**config.mk**
```make
export PLATFORM = ihp-sg13g2
export DESIGN_NAME = tlut_seq_ctrl
export DESIGN_NICKNAME = d
export VERILOG_FILES = /design/src/rtl/tlut_pkg.sv /design/src/rtl/tlut_window_cnt.sv /design/src/rtl/tlut_seq_ctrl.sv
export SDC_FILE = /design/constraint.sdc
export NUM_CORES = 1
export LEC_CHECK = 0
export ABC_AREA = 1
export BUFFER_PORTS_ARGS = -buffer_cell sg13g2_buf_2
export CAP_MARGIN = 30
export CORE_MARGIN = 22
export CORE_UTILIZATION = 49
export CTS_CLUSTER_DIAMETER = 150
export CTS_CLUSTER_SIZE = 5
export DETAILED_ROUTE_END_ITERATION = 8
export PLACE_DENSITY = 0.81
export SYNTH_ARGS = -nofsm -noshare
export SYNTH_HDL_FRONTEND = slang
export SYNTH_SLANG_ARGS = --single-unit
```
**constraint.sdc**
```tcl
create_clock -name clk -period 2.7 [get_ports clk]
set_clock_uncertainty 0.05 [all_clocks]
set_input_delay 0.675 -clock clk [delete_from_list [all_inputs] [get_ports clk]]
set_output_delay 0.675 -clock clk [all_outputs]
set_load 0.05 [all_outputs]
```
**src/rtl/tlut_pkg.sv**
```systemverilog
// Shared types and default sizing for the temporal-LUT sequencer.
package tlut_pkg;

  typedef enum logic [2:0] {
    IDLE,
    LOAD,
    RUN,
    DRAIN,
    OUT
  } tlut_ctrl_state_e;

  localparam int DIM_A_DEF        = 4;
  localparam int DIM_C_DEF        = 4;
  localparam int INPUT_WIDTH_DEF  = 8;
  localparam int WEIGHT_WIDTH_DEF = 8;
  localparam int ACC_WIDTH_DEF    = 16;
  localparam int CELL_LAT_DEF     = 2;

  localparam int WIN     = 2 ** INPUT_WIDTH_DEF;
  localparam int DRAIN_W = $clog2(CELL_LAT_DEF + 1);

endpackage

```
**src/rtl/tlut_window_cnt.sv**
```systemverilog
// Up-counter from 0 to LAST; wrap pulses on the counting cycle that returns it to 0.
module tlut_window_cnt #(
  parameter int W    = 8,
  parameter int LAST = 255
) (
  input  logic         clk,
  input  logic         rst,
  input  logic         start,
  input  logic         count_en,
  output logic         wrap,
  output logic [W-1:0] cnt
);

  localparam logic [W-1:0] LAST_V = W'(LAST);

  assign wrap = count_en && (cnt == LAST_V);

  always_ff @(posedge clk) begin
    if (rst || start) begin
      cnt <= '0;
    end else if (count_en) begin
      cnt <= wrap ? '0 : cnt + W'(1);
    end
  end

endmodule

```
**src/rtl/tlut_seq_ctrl.sv**
```systemverilog
// Tile sequencer for one temporal-LUT SIMD cell: load operands, run one window,
// drain the cell pipeline, then hand the product vector downstream.
//
// state | meaning
// IDLE  | waiting for an operand tile (in_ready=1)
// LOAD  | cell samples operands, enable low
// RUN   | cell enable high for one full window
// DRAIN | enable low while the cell pipeline settles; capture on last cycle
// OUT   | result held under out_valid until out_ready
module tlut_seq_ctrl
  import tlut_pkg::*;
#(
  parameter int DIM_A        = DIM_A_DEF,
  parameter int DIM_C        = DIM_C_DEF,
  parameter int INPUT_WIDTH  = INPUT_WIDTH_DEF,
  parameter int WEIGHT_WIDTH = WEIGHT_WIDTH_DEF,
  parameter int ACC_WIDTH    = ACC_WIDTH_DEF,
  parameter int CELL_LAT     = CELL_LAT_DEF
) (
  input  logic                            clk,
  input  logic                            rst,
  input  logic                            in_valid,
  output logic                            in_ready,
  input  logic [DIM_A*INPUT_WIDTH-1:0]    in_act,
  input  logic [DIM_C*WEIGHT_WIDTH-1:0]   in_wgt,
  output logic [DIM_A*INPUT_WIDTH-1:0]    cell_input_bin,
  output logic [DIM_C*WEIGHT_WIDTH-1:0]   cell_weight_bin,
  output logic                            cell_enable,
  input  logic [DIM_A*ACC_WIDTH-1:0]      cell_product,
  output logic                            out_valid,
  input  logic                            out_ready,
  output logic [DIM_A*ACC_WIDTH-1:0]      out_data,
  output logic                            busy
);

  localparam int WIN_CYC = 1 << INPUT_WIDTH;
  localparam int DW      = $clog2(CELL_LAT + 1);

  tlut_ctrl_state_e state;

  logic [DIM_A*INPUT_WIDTH-1:0]  act_q;
  logic [DIM_C*WEIGHT_WIDTH-1:0] wgt_q;
  logic                          win_wrap;
  logic                          drain_wrap;
  logic [INPUT_WIDTH-1:0]        win_cnt;
  logic [DW-1:0]                 drain_cnt;
  logic                          unused_cnt;

  tlut_window_cnt #(.W(INPUT_WIDTH), .LAST(WIN_CYC - 1)) u_win_cnt (
    .clk      (clk),
    .rst      (rst),
    .start    (state == LOAD),
    .count_en (state == RUN),
    .wrap     (win_wrap),
    .cnt      (win_cnt)
  );

  tlut_window_cnt #(.W(DW), .LAST(CELL_LAT - 1)) u_drain_cnt (
    .clk      (clk),
    .rst      (rst),
    .start    (state == RUN),
    .count_en (state == DRAIN),
    .wrap     (drain_wrap),
    .cnt      (drain_cnt)
  );

  // Sequencing runs off the wrap pulses; the count values are not needed here.
  assign unused_cnt = ^{win_cnt, drain_cnt};

  assign cell_input_bin  = act_q;
  assign cell_weight_bin = wgt_q;

  always_ff @(posedge clk) begin
    if (rst) begin
      state       <= IDLE;
      in_ready    <= 1'b0;
      cell_enable <= 1'b0;
      out_valid   <= 1'b0;
      busy        <= 1'b0;
      out_data    <= '0;
      act_q       <= '0;
      wgt_q       <= '0;
    end else begin
      case (state)
        IDLE: begin
          if (in_valid && in_ready) begin
            act_q    <= in_act;
            wgt_q    <= in_wgt;
            state    <= LOAD;
            in_ready <= 1'b0;
            busy     <= 1'b1;
          end else begin
            in_ready <= 1'b1;
          end
        end
        LOAD: begin
          state       <= RUN;
          cell_enable <= 1'b1;
        end
        RUN: begin
          if (win_wrap) begin
            state       <= DRAIN;
            cell_enable <= 1'b0;
          end
        end
        DRAIN: begin
          if (drain_wrap) begin
            out_data  <= cell_product;
            state     <= OUT;
            out_valid <= 1'b1;
          end
        end
        OUT: begin
          if (out_ready) begin
            state     <= IDLE;
            out_valid <= 1'b0;
            busy      <= 1'b0;
            in_ready  <= 1'b1;
          end
        end
        default: begin
          state       <= IDLE;
          in_ready    <= 1'b0;
          cell_enable <= 1'b0;
          out_valid   <= 1'b0;
          busy        <= 1'b0;
        end
      endcase
    end
  end

endmodule

```
==> results of run 1 <==
[power by group]
group | internal [mW] | switching (mW) | total [mW]
Combinational | 0.326 | 0.776 | 1.10
Sequential | 3.26 | 0.0877 | 3.35
Clock | 1.77 | 0.752 | 2.52
Total | 5.36 | 1.62 | 6.97
[layer usage]
| layer | global-route usage, % | vias to the layer above |
|---|---|---|
| Metal2 | 26.0 | 2576 |
| Metal5 | 0 | - |
| Metal1 | - | 3095 |
| Metal4 | 0.196 | 0 |
| Metal3 | 13.2 | 110 |
[cell usage after synthesis]
cell type	count
xor2_1	1
a21oi_1	134
inv_2	2
nand2_2	2
nor3_1	6
nor2_2	4
nor2b_2	2
tiehi	1
dfrbpq_1	145
buf_1	13
inv_1	138
inv_4	1
nand3_1	7
o21ai_1	131
nand2b_1	2
buf_4	15
nand2_1	25
buf_2	11
nor2b_1	3
nor2_1	18
buf_8	5
[area by class of cell]
class / instances / share of cell area (%)
inverters: 141 / 4.74
tie cells: 145 / 6.43
flip-flops and latches: 145 / 43.4
multi-input cells: 335 / 18.2
clock inverters: 15 / 0.499
clock buffers: 49 / 9.19
repair buffers: 330 / 17.5
[logic make-up (layout without fill, tap and decap cells)]
kind of cell    count (synthesis)  count (layout)
compound gates                265             265
buf+inv                       185             535
flops                         145             145
simple gates                   69              69
other cells                     1             145
xor+xnor                        1               1
[metrics by stage]
step	cells	util, %	hold slack, ns	total power, mW	instance area [µm²]
final	1160	71.2	0.229	6.97	16400
after global routing	1160	71.2	0.240	7.21	16400
after CTS	1160	71.2	0.232	7.01	16400
after detailed placement	1096	64.3	0.219	4.46	14800
after global placement	1096	64.3	0.217	4.43	14800
after floorplan	810	-	0.203	4.11	12400
[state kept, by name, summed over array words and instances (netlist names)]
register,count
out_data,64
cell_input_bin,32
cell_weight_bin,32
u_win_cnt.cnt,8
state,3
u_drain_cnt.cnt,2
busy,1
cell_enable,1
in_ready,1
out_valid,1
[layout by cell type, fill, tap and decap left out]
master and n:
nand2_1 25, dfrbpq_1 145, inv_1 153, a21oi_1 134
xor2_1 1, buf_16 16, buf_8 33, inv_4 1
buf_2 263, nor2_1 18, nor2b_1 3, buf_1 67
tiehi 145, nand2_2 2, nand2b_1 2, nor2b_2 2
nand3_1 7, inv_2 2, o21ai_1 131, nor3_1 6
nor2_2 4
[worst paths after layout]
check                        to  slack [ns]  cells past startpoint
max                out_data[29]        1.07                      9
min          u_drain_cnt.cnt[1]        0.23                      2
min reg2reg  u_drain_cnt.cnt[1]        0.23                      2
max reg2reg        out_data[29]        1.07                      9
[worst max-delay path, cell delays in order, from the launching register on]
cell and delay, ns:
dfrbpq_1 0.24, nand2_1 0.11, nor2b_2 0.11, nand2b_1 0.19, buf_1 0.15, buf_1 0.17, buf_1 0.15, buf_1 0.15
o21ai_1 0.13, a21oi_1 0.05
==> results.cfg, run 1 <==
[clocking]
cts_root_buf = buf_8
cts_resized = 0
cts_sinks = 145
ctsLongestPathBuffers = 3
cts_setup_buffers = 0
cts_tree = done
htree_num_levels = 5
cts_hold_buf = 0
cts-buffers-inserted = 49
path_clk_slew_ns = 0.03
clock_latency_ns = 0.36

[global_route]
antenna_found_initial = 0
grt_pass1_wl_mm = 40.4
grt_pass1_vias = 5571
grt.total_usage_pct = 9.46
grt_max_degree = 17
globalRouteOverflowTotal = 0

[logic_synthesis]
synthCells = 666
synth_mux_area_share_pct = 0
synth_area_leaders = dfrbpq_1 62%, a21oi_1 11%, o21ai_1 10%
synth_area_mm2 = 0.0114
synth-compound-area-share_pct = 21.1
ys_ff_latch = 145
yosys.area.top_type = dfrbpq_1
synth.avg_cell_area_um2 = 17.1
synth_cell_type_count = 21
synthSimpleGateAreaFrac_pct = 4.96
yosysSeqAreaShare_pct = 62.3
synth_comb_area_leader = compound AO/OA/AOI/OAI gates
synth_top_area_share_pct = 62.3
yosys_warnings = 1
synthXorXnorAreaFrac_pct = 0.127

[die]
chipWidth_um = 197
core_mm2 = 0.0230
io-pin-count = 264
die_area_mm2 = 0.0386
initial_core_util_pct = 49.6
dieHeight_um = 197
row_count = 40
taps = 0

[worst_setup_path]
crit_type = flip-flop to flip-flop
reg2reg_from = state[1]
crit_path_start = state[1]
crit_fanout = 8
end_kind = flip-flop
worstPathRequired_ns = 2.89
start_kind = flip-flop
critPathArrivalTime_ns = 1.82

[power]
power.leakage_nw = 531
ir_drop_mv = 4.13
p_per_area_mw_per_mm2 = 426

[timing]
grt_setup_unrepaired = false
period_needed_ns = 1.63
setup_ws_ns = 1.07
slew_headroom_pct = 90.9
slew_viol_final = 0
tns_ns = 0
finalHoldViolCount = 0
finalSetupViolCount = 0
drv_fanout = 1
post-route-period-util_pct = 60.4
tightest_slew_ns = 0.227
max_freq_mhz = 613

[placement]
dp_slack_ns = 0.896
numPortBuffers = 263
hpwl_mm = 22.2
gp_congestion = 0.598

[cells_and_area]
fin_nets = 1279
seqCellArea_mm2 = 0.00710
antenna_cells = 0
fillers = 1073
area_growth_pct = 43.6
layout-drive-gt1-share_pct = 27.8
multi_input_area_mm2 = 0.00298

[status]
violations = fanout limit
outcome = complete, but fails checks

[route]
wire_per_inst_um = 24.0
wl_metal2_mm = 16.0
metal3_length_mm = 11.0
top_layer = Metal4
vias = 5781
drt_pass1_iterations = 6
via_per_inst = 4.98
drc = 0
drtIter0Drc = 251
drt-total-wl_mm = 27.8
detail-route-antenna-nets = 0
wl_metal4_um = 783

[worst_hold_path]
hold_path.startpoint = u_drain_cnt.cnt[1]
hold_class = flip-flop to flip-flop

[run]
max-cap-violations = 0
Note: power is estimated with default switching activity, not from simulation.
==> inputs of run 2 (changes only) <==
- CORE_UTILIZATION: 49 -> 45
- PLACE_DENSITY: 0.81 -> 0.78
- clock period: 2.7 -> 1.43 ns (I/O delays scaled with it)
==> results.cfg, run 2 (synthesized netlist as in run 1, its figures left out) <==
[worst_setup_path]
critPathSlowestCell = dfrbpq_1
reg2reg_from = state[1]
crit_fanout = 8
crit_type = flip-flop to flip-flop
rrSetupSlack_ns = 0.18
slowest_delay_ns = 0.23
start_kind = flip-flop
r2r_cells = 7
r2r-end = out_data[42]
path_buf_inv = 2
end_kind = flip-flop
crit_chain = nand2_1 -> nor2b_2 -> nand2b_2 -> buf_2 -> buf_1 -> o21ai_1 -> a21oi_1
critical-path-top-delay-family = simple AND/OR/NAND/NOR gates
critPathArrivalTime_ns = 1.44
worstPathRequired_ns = 1.62

[die]
taps = 0
dieHeight_um = 203
die_area_mm2 = 0.0413
core_mm2 = 0.0246
io-pin-count = 264
row_count = 41
chipWidth_um = 203
initial_core_util_pct = 46.3

[placement]
gp_congestion = 0.602
hpwl_mm = 23.1
placed_area_mm2 = 0.0150
numPortBuffers = 263

[power]
power.leakage_nw = 619
p_per_area_mw_per_mm2 = 797
ir_drop_mv = 9.22

[cells_and_area]
fin_area_mm2 = 0.0166
largest_reg_flops = 64
final_common_cell = buf_2
utilization_pct = 67.3
final_cell_mix = 274 x buf_2, 153 x inv_1, 145 x dfrbpq_1, 145 x tiehi, 134 x a21oi_1
fin_nets = 1293
antenna_cells = 0
area_growth_pct = 45.4
fillers = 1203
top_register = out_data
layout-drive-gt1-share_pct = 29.1

[clocking]
cts_setup_buffers = 0
cts-buffers-inserted = 49
path_clk_slew_ns = 0.03
cts_tree = done
ctsLongestPathBuffers = 3
cts_sinks = 145
clock_latency_ns = 0.36
htree_num_levels = 5
cts_root_buf = buf_8

[route]
wl_metal2_mm = 16.3
vias = 5832
drc = 0
drt-total-wl_mm = 28.3
detail-route-antenna-nets = 0
wire_per_inst_um = 24.1
wl_metal4_um = 805
drt_pass1_iterations = 4
drtIter0Drc = 333
via_per_inst = 4.97
metal3_length_mm = 11.2

[timing]
post-route-period-util_pct = 87.6
tightest_slew_ns = 0.184
max_freq_mhz = 799
drv_fanout = 1
finalSetupViolCount = 0
slew_viol_final = 0
period_needed_ns = 1.25
finalHoldViolCount = 0
tns_ns = 0
grt_setup_unrepaired = false
slew_headroom_pct = 92.7

[worst_hold_path]
hold_class = input port to flip-flop
holdPathEnd = state[2]
hold_path.startpoint = rst
worstHoldPathCells = 2

[global_route]
grt_pass1_wl_mm = 41.8
grt_pass1_vias = 5901
grt_max_degree = 17
grt.total_usage_pct = 9.07
globalRouteOverflowTotal = 0
antenna_found_initial = 0

[status]
outcome = complete, but fails checks
violations = fanout limit

[run]
max-cap-violations = 0
run 2: area by class of cell:
class / instances / area, µm² / share of cell area, %
Tie cell: 145 / 1050 / 6.35
Inverter: 141 / 777 / 4.68
Clock inverter: 15 / 81.6 / 0.492
Clock buffer: 49 / 1500 / 9.07
Multi-Input combinational cell: 335 / 2990 / 18.0
Timing Repair Buffer: 344 / 3070 / 18.5
Sequential cell: 145 / 7100 / 42.8
run 2: worst max-delay path by stage:
| stage | to | depth (start not counted) | from | slack (ns) |
|---|---|---|---|---|
| after floorplan | state[0] | 8 | out_ready | 0.42 |
| after global placement | out_data[34] | 7 | state[1] | 0.11 |
| after detailed placement | cell_input_bin[4] | 8 | rst | 0.05 |
| after CTS | out_data[42] | 7 | state[1] | 0.06 |
| after global routing | out_data[42] | 7 | state[1] | 0.07 |
| final | out_data[42] | 7 | state[1] | 0.18 |
run 2: metal layers:
metal	up-vias	GRT usage (%)	part of all wire [%]
Metal5	-	0	0
Metal4	0	0.394	2.8
Metal3	94	12.9	40
Metal2	2618	24.3	58
Metal1	3120	-	-
run 2: report_power, final:
part	switching (mW)	internal [mW]
sequential	0.165	6.15
clock	1.44	3.34
combinational	1.47	0.633
run 2: metrics by stage:
stage                     setup WS (ns)  instances  hold slack, ns  total power, mW
final                             0.178       1174          0.0945             13.2
after global routing             0.0697       1174          0.0773             13.6
after CTS                        0.0556       1174          0.0734             13.3
after detailed placement         0.0481       1110           0.221             8.45
after global placement            0.113       1109           0.217             8.41
after floorplan                   0.417        810           0.203             7.76
run 2: worst reg2reg max path, stage delays in order, from the launching register on:
cell and delay [ns]:
dfrbpq_1 0.23, nand2_1 0.10, nor2b_2 0.12, nand2b_2 0.18
buf_2 0.14, buf_1 0.13, o21ai_1 0.12, a21oi_1 0.06
run 2: what timing repair did:
item | 4_1_cts | 5_1_grt
resized for setup | 0 | 1
hold buffers | 0 | 0
endpoints found under the setup margin | 0 | 19
